## config.mk

```make
export PLATFORM = asap7
export DESIGN_NAME = bus_requester
export DESIGN_NICKNAME = d
export VERILOG_FILES = /design/src/rtl/bus_requester.sv
export SDC_FILE = /design/constraint.sdc
export NUM_CORES = 1
export LEC_CHECK = 0
export BUFFER_PORTS_ARGS = -buffer_cell BUFx2_ASAP7_75t_R
export CORE_MARGIN = 1
export CORE_UTILIZATION = 50
export CORNER = TC
export CTS_CLUSTER_DIAMETER = 5
export DETAILED_ROUTE_END_ITERATION = 10
export PLACE_DENSITY = 0.71
export SETUP_SLACK_MARGIN = 2.0
export SLEW_MARGIN = 40
export SYNTH_ARGS = -nofsm -noshare
export SYNTH_HDL_FRONTEND = slang
export SYNTH_SLANG_ARGS = --single-unit
```

## constraint.sdc

```tcl
# times in ps, capacitances in fF
create_clock -name clk -period 350 [get_ports clk]
set_input_delay 70 -clock clk [delete_from_list [all_inputs] [get_ports clk]]
set_output_delay 70 -clock clk [all_outputs]
set_load 5 [all_outputs]
```

## src/rtl/bus_requester.sv

```systemverilog
// Master-side bus agent: buffers write beats in a small FIFO, requests the shared
// bus once a full burst (or a full FIFO) is waiting, and issues beats while granted.
module bus_requester #(
    parameter int DATA_WIDTH    = 32,
    parameter int ADDR_WIDTH    = 16,
    parameter int FIFO_DEPTH    = 4,
    parameter int GRANT_TIMEOUT = 16
) (
    input  logic                  clk,
    input  logic                  reset,
    input  logic                  cmd_valid,
    output logic                  cmd_ready,
    input  logic [ADDR_WIDTH-1:0] cmd_addr,
    input  logic [DATA_WIDTH-1:0] cmd_data,
    input  logic                  cmd_last,
    output logic                  req,
    input  logic                  grant,
    output logic                  bus_valid,
    output logic [ADDR_WIDTH-1:0] bus_addr,
    output logic [DATA_WIDTH-1:0] bus_wdata,
    output logic                  bus_last,
    output logic                  burst_done,
    output logic                  timeout_err,
    output logic [15:0]           beat_count
);

    localparam int PTR_W  = $clog2(FIFO_DEPTH);
    localparam int CNT_W  = $clog2(FIFO_DEPTH + 1);
    localparam int WAIT_W = $clog2(GRANT_TIMEOUT);

    typedef enum logic [1:0] {IDLE, REQ, XFER, RELEASE} state_t;

    typedef struct packed {
        logic                  last;
        logic [ADDR_WIDTH-1:0] addr;
        logic [DATA_WIDTH-1:0] data;
    } entry_t;

    entry_t              mem [FIFO_DEPTH];
    logic [PTR_W-1:0]    wr_ptr;
    logic [PTR_W-1:0]    rd_ptr;
    logic [CNT_W-1:0]    count;
    logic [CNT_W-1:0]    pending;
    logic [WAIT_W-1:0]   wait_cnt;
    state_t              state;
    entry_t              head;
    logic                full;
    logic                empty;
    logic                push;
    logic                pop;
    logic                push_last;
    logic                pop_last;

    assign full      = (count == CNT_W'(FIFO_DEPTH));
    assign empty     = (count == '0);
    assign cmd_ready = !full;
    assign push      = cmd_valid && !full;
    assign head      = mem[rd_ptr];
    assign pop       = ((state == REQ) || (state == XFER)) && grant && !empty;
    assign push_last = push && cmd_last;
    assign pop_last  = pop && head.last;

    // NOTE: the storage array is deliberately not reset; valid data is tracked by
    // the pointers and count, so clearing it would only cost reset fan-out.
    always_ff @(posedge clk) begin
        if (push) begin
            mem[wr_ptr] <= entry_t'{last: cmd_last, addr: cmd_addr, data: cmd_data};
        end
    end

    // NOTE: all clocked state uses non-blocking assignments so every register
    // samples pre-edge values regardless of statement order.
    always_ff @(posedge clk) begin
        if (reset) begin
            wr_ptr  <= '0;
            rd_ptr  <= '0;
            count   <= '0;
            pending <= '0;
        end else begin
            if (push) wr_ptr <= wr_ptr + 1'b1;
            if (pop)  rd_ptr <= rd_ptr + 1'b1;
            case ({push, pop})
                2'b10:   count <= count + 1'b1;
                2'b01:   count <= count - 1'b1;
                default: count <= count;
            endcase
            case ({push_last, pop_last})
                2'b10:   pending <= pending + 1'b1;
                2'b01:   pending <= pending - 1'b1;
                default: pending <= pending;
            endcase
        end
    end

    always_ff @(posedge clk) begin
        if (reset) begin
            state       <= IDLE;
            req         <= 1'b0;
            wait_cnt    <= '0;
            timeout_err <= 1'b0;
            bus_valid   <= 1'b0;
            bus_addr    <= '0;
            bus_wdata   <= '0;
            bus_last    <= 1'b0;
            burst_done  <= 1'b0;
            beat_count  <= '0;
        end else begin
            timeout_err <= 1'b0;
            bus_valid   <= pop;
            bus_last    <= pop_last;
            burst_done  <= pop_last;
            if (pop) begin
                bus_addr   <= head.addr;
                bus_wdata  <= head.data;
                beat_count <= beat_count + 1'b1;
            end

            case (state)
                IDLE: begin
                    if ((pending != '0) || full) begin
                        state    <= REQ;
                        req      <= 1'b1;
                        wait_cnt <= '0;
                    end
                end
                REQ: begin
                    if (pop) begin
                        wait_cnt <= '0;
                        if (head.last) begin
                            state <= RELEASE;
                            req   <= 1'b0;
                        end else begin
                            state <= XFER;
                        end
                    end else if (!grant) begin
                        // Give up the request slot; buffered beats stay for the retry.
                        if (wait_cnt == WAIT_W'(GRANT_TIMEOUT - 1)) begin
                            timeout_err <= 1'b1;
                            state       <= RELEASE;
                            req         <= 1'b0;
                        end else begin
                            wait_cnt <= wait_cnt + 1'b1;
                        end
                    end
                end
                XFER: begin
                    if (pop) wait_cnt <= '0;
                    if (pop_last) begin
                        state <= RELEASE;
                        req   <= 1'b0;
                    end
                end
                RELEASE: begin
                    state <= IDLE;
                end
                default: begin
                    state <= IDLE;
                    req   <= 1'b0;
                end
            endcase
        end
    end

endmodule

```

### Yosys cells after proc, flatten, opt, wreduce, memory -nomap -nowiden

Memories as Yosys holds them, arrays and structs flattened. A register that Yosys moved wholly into a read port is not among the register bits.
Index checks and enable logic that the tools add are counted.

| operators by class | value |
|---|---|
| add/subtract/negate cells | 8 |
| multipliers | 0 |
| div/mod/pow operators | 0 |
| order comparisons | 0 |
| equal/unequal tests | 16 |
| shift-type cells | 0 |
| mux-type cells | 27 |
| bitwise operators | 1 |
| reduce and logical (&&, ||, !) cells | 19 |

Operator list:

| cell | number |
|---|---|
| two-way mux 4 bit | 5 |
| adder 16 x 1 -> 16 bit, second input constant | 1 |
| two-way mux 2 bit | 7 |
| one-hot mux 3 bit (2 select lines) | 2 |
| one-hot mux 4 bit (3 select lines) | 1 |
| two-way mux 1 bit | 10 |
| inequality test 3 bit, second input constant | 3 |
| equality test 2 bit, second input constant | 4 |
| one-hot mux 2 bit (4 select lines) | 1 |
| adder 3 x 1 -> 3 bit, second input constant | 2 |
| equality test 2 x 1 -> 1 bit, second input constant | 3 |
| inequality test 2 bit, second input constant | 3 |
| AND reduction 6 bit | 1 |
| nonzero test 3 bit | 2 |
| subtractor 3 x 1 -> 3 bit, second input constant | 2 |
| logical AND 1 bit | 5 |
| AND reduction 5 bit | 1 |
| adder 2 x 1 -> 2 bit, second input constant | 2 |
| adder 4 x 1 -> 4 bit, second input constant | 1 |
| equality test 4 bit, second input constant | 1 |
| AND reduction 4 bit | 1 |
| nonzero test 2 bit | 2 |
| OR reduction 4 bit | 1 |
| equality test 3 bit, second input constant | 1 |
| other kinds (7) | 9 |

| word-level totals | value |
|---|---|
| bits in registers | 84 |
| bits in latches | 0 |
| RAM bits | 196 |
| memory bits (read-only) | 0 |
| input port bits | 53 |
| word-level logic and storage cells | 85 |
| memories kept | 1 |

Memory list:

| name | depth | bits a word | read ports | clocked after memory_dff | wr ports | line | RTL |
|---|---|---|---|---|---|---|---|
| mem | 4 | 49 | 1 | 1 | 1 | 39 | `entry_t mem [FIFO_DEPTH];` |

### Depth between registers and ports, before layout

Gate-level depths: netlist (run 1).

| logic depth | value |
|---|---|
| word-level depth | 7 |
| depth in mapped cells | 8 |

### Worst setup path after synthesis (run 1)

OpenSTA, ideal clock, no wires.

| path | value |
|---|---|
| path type | flip-flop to flip-flop |
| from | reg count[0] |
| to | mem mem[0][28] (netlist bit) |
| library setup time | 19.9 ps |
| arrival | 268.9 ps |
| required time | 330.1 ps |
| path slack | 61.3 ps |
| cell stages (with the launch flop) | 8 |
| path buffers | 3 |
| path through | DFFHQNx1 -> NAND2x2 -> OA21x2 -> AND3x1 -> BUFx3 -> BUFx3 -> BUFx3 -> AO21x1 |

| between the ends | value |
|---|---|
| cells in the longest elaborated chain, start to end | 5 |

Ends and longest elaborated chain:

| element | line | RTL |
|---|---|---|
| from (decl) | 42 | `logic [CNT_W-1:0] count;` |
| from (signal assigned) | 83 | `2'b10: count <= count + 1'b1;` |
| from (signal assigned) | 84 | `2'b01: count <= count - 1'b1;` |
| from (signal assigned) | 85 | `default: count <= count;` |
| equality test 3 bit | 54 | `assign full = (count == CNT_W'(FIFO_DEPTH));` |
| zero test 1 bit | 57 | `assign push = cmd_valid && !full;` |
| logical AND 1 bit | 57 |  |
| two-way mux 1 bit | 66 | `if (push) begin` |
| two-way mux 1 bit (implied by the code) | 67 | `mem[wr_ptr] <= entry_t'{last: cmd_last, addr: cmd_addr, data: cmd_data};` |
| to (decl) | 39 |  |

Every way passes these cells.

### Worst setup path in the final report (run 1)

| path | value |
|---|---|
| from | reg count[0] |
| to | out cmd_ready |

| between the ends | value |
|---|---|
| cells in the longest elaborated chain, start to end | 2 |

Ends and longest elaborated chain:

| element | line | RTL |
|---|---|---|
| equality test 3 bit | 54 |  |
| zero test 1 bit | 56 | `assign cmd_ready = !full;` |
| to (decl) | 12 | `output logic cmd_ready,` |

Every way passes these cells.

==> impl_metrics.ini, run 1 <==
[cells_and_area]
diodes = 0
multiInputGateArea_um2 = 80.6
regArea_um2 = 82.3
area_growth_pct = 12.4
drive_above_1_share = 0.304
fill_cells = 1861
fin_nets = 1591
fin_util = 0.573

[synthesis]
yosysSeqAreaShare = 0.459
syn_nets = 1457
syn_inst = 1404
ys_seq_elements = 282
synth_area_leader_cell = DFFHQNx1
yosys-top-cells-area = DFFHQNx1 46%, AO21x1 9.9%, OA211x2 9.8%
synth_top_area_frac = 0.459
yosys_warnings = 1
syn_area_um2 = 179
synth_cell_types = 34
avgSynthCellArea_um2 = 0.127

[timing]
finalCritPeriodShare = 0.947
setup_ws_ps = 18.4
worst_pin_slew_ps = 134
report.final.slew_viol_count = 0
skew_ps = 7.40
fin_crit_ps = 332
tns_ps = 0
hold_viol_final = 0
relSlewSlack = 0.583
setup_viol = 0
clock.fmax_mhz = 3020
rsz0062_at_grt = false
fin_hold_ws_ps = 15.2

[floorplanning]
die_h_um = 20.9
core-area_um2 = 351
io_pins = 123
initial_utilization = 0.510
die_x_um = 20.9
die_area_um2 = 438
row_count = 69

[route]
dr.pass1.iters = 4
drt-initial-drc-count = 327
route.detailed.drc = 0
vias = 11700
wl_mm = 3.18
wl_per_cell_um = 1.87
ant_nets = 0
drt-vias-per-instance = 6.89

[setup_path]
cp_max_fo = 7
rrSetupSlack_ps = 34
critPathCaptureType = output pin
crit_type = flop to output pin
crit_required_ps = 280
cp.arrival_ps = 262
cp-start-kind = flop

[clock_tree]
clk_latency_ps = 98
cts_root_buffer = BUFx4
cts-buffers-inserted = 39
cts_tree = built
clk_pin_slew_ps = 16
cts.path.max_buffers = 3
cts.sinks = 282
htreeDepth = 2

[global_route]
grt_max_degree = 129
grt_pass1_wl_mm = 5.09
grt_usage = 0.0875
grt_pass1_vias = 10900
overflow = 0

[placement]
gp_congestion = 0.548
dp_slack_ps = 45.4
place_hpwl_mm = 1.98
io_buffers = 122

[power]
ir_worst_vdd_v = 0.00445
p_leak_nw = 176
p_total_mw = 3.57
power_density_mw_per_mm2 = 17700

[status]
status = completed

[job]
maxCapViolCount = 0

[worst_hold_path]
hold_class = input port to flop
==> worst max-delay path, cell delays in order, from the launching register on <==
cell	delay [ps]
DFFHQNx2	76
NAND2x2	32
OR2x2	28
BUFx2	28
==> through the flow <==
stage	std cells	cell area [um^2]
2_1_floorplan	1404	179
3_5_place_dp	1584	187
6_report	1701	201
4_1_cts	1699	201
5_1_grt	1701	201
3_3_place_gp	1584	187
==> layout make-up <==
| cell class | count | area share |
|---|---|---|
| Inverter | 185 | 0.0404 |
| Multi-Input combinational cell | 834 | 0.400 |
| Sequential cell | 282 | 0.409 |
| Clock buffer | 62 | 0.0498 |
| Tap cell | 138 | 0.0200 |
| Clock inverter | 4 | 0.00174 |
| Timing Repair Buffer | 196 | 0.0788 |
==> final timing paths <==
check / cells past startpoint / start / to
worst min register to register: 2 / rd_ptr[1] / flop
worst max-delay path: 3 / count[0] / cmd_ready
worst min-delay path: 3 / cmd_data[13] / mem[3][13]
worst max register to register: 5 / flop / bus_addr[10]
==> cell usage after synthesis (all sizes together) <==
| master | instances |
|---|---|
| DFFHQN | 282 |
| AO21 | 202 |
| NOR2 | 201 |
| INV | 185 |
| OA211 | 151 |
| BUF | 103 |
| NAND2 | 103 |
| OR3 | 62 |
| AND2 | 23 |
| AND3 | 18 |
| OR4 | 12 |
| XNOR2 | 12 |
| OA21 | 10 |
| OAI21 | 10 |
| OR2 | 5 |
| AND4 | 4 |
| AOI211 | 4 |
| AO211 | 3 |
| OR5 | 3 |
| AO32 | 2 |
| AOI221 | 2 |
| NAND3 | 2 |
| AND5 | 1 |
| AO22 | 1 |
| AOI21 | 1 |
| NOR3 | 1 |
| XOR2 | 1 |
==> layout by cell type, fill, tap and decap left out, types with 2 or more instances in the layout <==
cell type and count:
NAND3x1 2, OR5x1 3, OR2x2 5, OR3x1 62
BUFx2 178, OAI21x1 10, NAND2x1 102, XNOR2x2 11
AND4x1 4, BUFx24 3, INVx5 2, INVx1 183
OA21x2 10, BUFx3 13, AO21x1 202, AND3x2 2
AOI221x1 2, DFFHQNx2 2, BUFx6f 9, AO32x1 2
BUFx4f 6, AND3x1 16, DFFHQNx1 279, NOR2x1 201
BUFx10 8, OR4x1 11, BUFx4 5, AND2x2 23
OA211x2 151, INVx2 2, INVx3 2, AO211x2 3
BUFx8 36, AOI211x1 4
==> per-layer routing <==
| layer | vias up | global-route usage | wire, um |
|---|---|---|---|
| M1 | 4894 | - | - |
| M2 | 6207 | 0.208 | 1350 |
| M3 | 490 | 0.169 | 1460 |
| M4 | 130 | 0.0257 | 241 |
| M5 | 0 | 0.0260 | 125 |
| M6 | 0 | 0 | 0 |
| M7 | - | 0 | 0 |
==> state kept, by name, indices dropped and copies added, names as in the netlist, 2 cells and up, named ones only <==
name and cells:
beat_count 16, bus_addr 16, bus_wdata 32, count 3, mem 196, pending 3
rd_ptr 2, state 2, wait_cnt 4, wr_ptr 2
==> logic make-up after synthesis <==
family	synth area share
AND/OR/NAND/NOR	0.216
flip-flops	0.459
AO/OA/AOI/OAI	0.222
XOR/XNOR	0.0117
buffers and inverters	0.0903
==> timing repair <==
action | in CTS | in global routing
hold buffers | 49 | 1
setup buffers | 0 | 0
endpoints found under the hold margin | 194 | 2
endpoints found under the setup margin | 0 | 1
resized for setup | 0 | 1
==> report_power, final <==
part | switching [mW] | internal, mW
registers | 0.211 | 1.48
clock network | 0.353 | 0.548
logic | 0.438 | 0.533
Note: power is estimated with default switching activity, not from simulation.
==> run 2, diff against run 1 <==
==> constraint.sdc (replaced) <==
# times in ps, capacitances in fF
create_clock -name clk -period 350 [get_ports clk]
set_input_delay 35 -clock clk [delete_from_list [all_inputs] [get_ports clk]]
set_output_delay 35 -clock clk [all_outputs]
set_load 5 [all_outputs]
==> run 2 against run 1 <==
Die area stayed put. Critical path depth is 4 higher. Clock-buffer cell count is 4 higher. Sequential share of layout area is 2.2 points lower.
==> impl_metrics.ini, run 2 (same netlist as run 1, synthesis figures left out) <==
[status]
status = completed

[setup_path]
crit_type = flop to flop
r2r_cells = 7
critPathSlowestCell = DFFHQNx1
timing.rr.end = mem[1][15]
rr_startpoint = count[0]
cp_top_family = simple AND/OR/NAND/NOR gates
cp.arrival_ps = 426
worstPathCellList = NAND2x2 -> OA21x2 -> AND3x1 -> BUFx3 -> NOR2x1 -> AO21x1 -> BUFx2
crit_required_ps = 439
cp-start-kind = flop
critPathCaptureType = flop
cp_max_fo = 36
crit_path_max_incr_delay_ps = 76
rrSetupSlack_ps = 13
crit_buf_inv = 2

[worst_hold_path]
min-delay-start = cmd_valid
whs_path_depth = 6
hold_class = input port to flop
holdPathEnd = wr_ptr[1]

[power]
ir_worst_vdd_v = 0.00447
clkPwrFrac = 0.259
p_int_mw = 2.68
switchingPower_mw = 1.04
p_leak_nw = 186
power_density_mw_per_mm2 = 17500
switching_share = 0.279
seqPwrFrac = 0.456
p_comb_frac = 0.285

[clock_tree]
cts_root_buffer = BUFx4
cts_tree = built
clk_latency_ps = 97
htreeDepth = 2
cts.sinks = 282
cts.path.max_buffers = 3
post-cts-setup-buffers = 0
cts-buffers-inserted = 40
clk_pin_slew_ps = 16

[cells_and_area]
fin_nets = 1743
final_area_um2 = 213
fin_util = 0.606
layout_common_cells = 334 x BUFx2, 280 x DFFHQNx1, 202 x AO21x1, 201 x NOR2x1, 183 x INVx1
largest_register_ffs = 196
largest_register = mem
area_growth_pct = 18.9
drive_above_1_share = 0.366
largest_registers = mem x196, bus_wdata x32
layout_commonest_cell = BUFx2
fill_cells = 1856
diodes = 0

[global_route]
grt_pass1_wl_mm = 5.42
grt_usage = 0.0918
overflow = 0
grt_pass1_vias = 11900
grt_max_degree = 129

[floorplanning]
die_area_um2 = 438
row_count = 69
die_h_um = 20.9
io_pins = 123
core-area_um2 = 351
initial_utilization = 0.510
die_x_um = 20.9

[route]
route.detailed.drc = 0
wl_mm = 3.32
ant_nets = 0
drt-initial-drc-count = 288
wl_per_cell_um = 1.79
dr.pass1.iters = 3
drt-vias-per-instance = 6.74
vias = 12500

[timing]
relSlewSlack = 0.559
clock.fmax_mhz = 2960
finalCritPeriodShare = 0.964
rsz0062_at_grt = false
fin_hold_ws_ps = 12.6
report.final.slew_viol_count = 0
fin_crit_ps = 337
worst_pin_slew_ps = 141
setup_viol = 0
setup_ws_ps = 12.5
hold_viol_final = 0
tns_ps = 0
skew_ps = 8.12

[placement]
io_buffers = 122
dpl-instance-area_um2 = 187
place_hpwl_mm = 2.03
gp_congestion = 0.551
dp_slack_ps = 45.1

[job]
maxCapViolCount = 0
==> run 2: final cells by class <==
type / count / area (um^2) / share of cell area
tap: 138 / 4.02 / 0.0189
inverter: 185 / 8.12 / 0.0382
clock buffer: 66 / 10.9 / 0.0513
clock inverter: 5 / 0.394 / 0.00185
timing repair buffer: 347 / 26.5 / 0.124
sequential: 282 / 82.3 / 0.387
multi-input combinational: 834 / 80.6 / 0.379
==> run 2: worst max-delay path by stage <==
stage | start | to | depth (start not counted)
after floorplan | count[0] | mem[0][28] | 7
after global placement | count[0] | mem[0][10] | 5
after detailed placement | count[0] | mem[3][41] | 6
after CTS | count[0] | mem[2][42] | 7
after global routing | count[0] | mem[0][24] | 7
final | count[0] | mem[1][15] | 7
==> run 2: timing repair <==
item | in CTS | in global routing
resized for setup | 0 | 0
hold endpoints to repair | 204 | 2
hold buffers | 200 | 1
endpoints found under the setup margin | 0 | 0
==> run 2: metal layers <==
metal	track usage	wire, um	up-vias
M7	0	0	-
M3	0.188	1610	528
M6	0	0	0
M1	-	-	5202
M4	0.0228	271	128
M5	0.0234	106	0
M2	0.212	1340	6660
==> run 2: metrics by stage <==
step	power, mW	std cells
5_1_grt	3.83	1857
6_report	3.72	1857
3_5_place_dp	2.68	1585
4_1_cts	3.72	1856
2_1_floorplan	2.57	1404
3_3_place_gp	2.67	1585
==> run 2: worst reg2reg max path: stages, from the launching register on <==
cell	delay (ps)
DFFHQNx1	76
NAND2x2	37
OA21x2	40
AND3x1	35
BUFx3	58
NOR2x1	40
AO21x1	26
BUFx2	20
==> run 2: power groups by stage <==
stage | logic (mW) | registers, mW | clock network (mW)
3_3_place_gp | 0.950 | 1.72 | 0
5_1_grt | 1.12 | 1.71 | 1.01
2_1_floorplan | 0.861 | 1.70 | 0
6_report | 1.06 | 1.69 | 0.963
4_1_cts | 1.06 | 1.70 | 0.972
3_5_place_dp | 0.961 | 1.72 | 0
==> run 3, diff against run 2 <==
- CORE_MARGIN: 1 -> 1.5
- MAX_ROUTING_LAYER: unset -> M5
==> run 3 against run 2 <==
The run now ends with negative setup slack unresolved. Worst setup slack got worse by 19 ps. Sequential share of layout area barely moved. Hold slack worse by 8.0 ps. Sequential power barely moved.
==> impl_metrics.ini, run 3 (same netlist as run 1, synthesis figures left out) <==
[timing]
relSlewSlack = 0.535
tns_ps = -41.1
skew_ps = 8.85
worst_pin_slew_ps = 149
clock.fmax_mhz = 2810
setup_viol = 11
report.final.slew_viol_count = 0
setup_ws_ps = -6.47
finalCritPeriodShare = 1.02
hold_viol_final = 0
rsz0062_at_grt = false
fin_crit_ps = 356

[route]
drt-initial-drc-count = 314
route.detailed.drc = 0
ant_nets = 0
wl_mm = 3.43
dr.pass1.iters = 4
drt-vias-per-instance = 6.73
wl_per_cell_um = 1.85
vias = 12500

[cells_and_area]
layout_common_cells = 328 x BUFx2, 281 x DFFHQNx1, 202 x AO21x1, 201 x NOR2x1, 183 x INVx1
regArea_um2 = 82.3
largest_register_ffs = 196
largest_register = mem
largest_registers = mem x196, bus_wdata x32
diodes = 0
fin_util = 0.604
multiInputGateArea_um2 = 80.6
area_growth_pct = 18.9
fill_cells = 1811
layout_commonest_cell = BUFx2
drive_above_1_share = 0.366
fin_nets = 1744

[clock_tree]
clk_latency_ps = 98
cts.path.max_buffers = 3
cts.sinks = 282
post-cts-setup-buffers = 0
htreeDepth = 2
cts-buffers-inserted = 39
cts_tree = built
clk_pin_slew_ps = 16
cts_root_buffer = BUFx4

[worst_hold_path]
min-delay-start = cmd_last
whs_path_depth = 4
hold_class = input port to flop
holdPathEnd = mem[3][48]

[setup_path]
critPathCaptureType = flop
rrSetupSlack_ps = -6
cp.arrival_ps = 443
cp_max_fo = 106
crit_required_ps = 436
timing.rr.end = bus_wdata[1]
crit_type = flop to flop
r2r_cells = 5
cp-start-kind = flop

[floorplanning]
core-area_um2 = 352
die_area_um2 = 480
die_h_um = 21.9
io_pins = 123
initial_utilization = 0.508
row_count = 69
die_x_um = 21.9

[status]
status = finished, violations left
violations = negative setup slack

[power]
ir_worst_vdd_v = 0.00479
p_leak_nw = 187
power_density_mw_per_mm2 = 17100

[global_route]
grt_usage = 0.111
grt_pass1_wl_mm = 5.59
grt_pass1_vias = 11700
grt_max_degree = 149
overflow = 0

[placement]
io_buffers = 122
gp_congestion = 0.584
place_hpwl_mm = 2.11
dp_slack_ps = 49.1

[job]
maxCapViolCount = 0
## run 3: changes by cell type in the layout (fill, tap and decap cells not counted), sizes merged
cell / previous run / this run
CKINVDC: 0 / 2
INV: 190 / 193
BUF: 413 / 407
## run 3: worst max-delay path, stage by stage (launching register included)
cell and delay (ps):
DFFHQNx3 83, BUFx24 41, BUFx24 42, OA211x2 61, OR3x1 29, OA211x2 35
## run 3: repair_timing
item / 4_1_cts / 5_1_grt
resized for setup: 0 / 0
hold buffers: 200 / 0
endpoints found under the hold margin: 204 / 0
## run 3: layer usage
layer / up-vias / track usage / share of wire / wire length (um)
M1: 5202 / - / - / -
M2: 6646 / 0.204 / 0.42 / 1450
M3: 522 / 0.173 / 0.47 / 1610
M4: 129 / 0.0181 / 0.075 / 256
M5: 0 / 0.0197 / 0.032 / 108
M6: 0 / - / 0 / 0
M7: - / - / 0 / 0
## run 3: power by group
| part | internal [mW] | total [mW] | switching (mW) |
|---|---|---|---|
| combinational | 0.597 | 1.06 | 0.463 |
| clock | 0.514 | 0.886 | 0.372 |
| sequential | 1.48 | 1.69 | 0.212 |
## run 3: layout make-up
type,instances,share of cell area
repair buffers,349,0.128
well taps,138,0.0189
inverters,185,0.0382
multi-input cells,834,0.379
clock inverters,10,0.00651
clock buffers,58,0.0434
flip-flops and latches,282,0.387
## run 3: metrics by stage
stage / instance area [um^2] / std cells / power, mW / hold slack, ps
CTS: 212 / 1855 / 3.65 / 1.88
global placement: 187 / 1587 / 2.68 / 64.8
floorplan: 179 / 1404 / 2.57 / 43.2
global route: 213 / 1856 / 3.75 / 0.396
detailed placement: 187 / 1587 / 2.69 / 64.7
finish: 213 / 1856 / 3.64 / 4.55
## run 3: worst max path at each step
| stage | from | to | slack [ps] | depth (start not counted) |
|---|---|---|---|---|
| after global placement | beat_count[0] | beat_count[15] | 54 | 5 |
| final | flop | bus_wdata[1] | -6 | 5 |
| after CTS | count[0] | mem[0][19] | 29 | 7 |
| after floorplan | count[0] | mem[0][28] | 61 | 7 |
| after global routing | flop | bus_wdata[1] | 5 | 5 |
| after detailed placement | beat_count[0] | beat_count[15] | 49 | 5 |
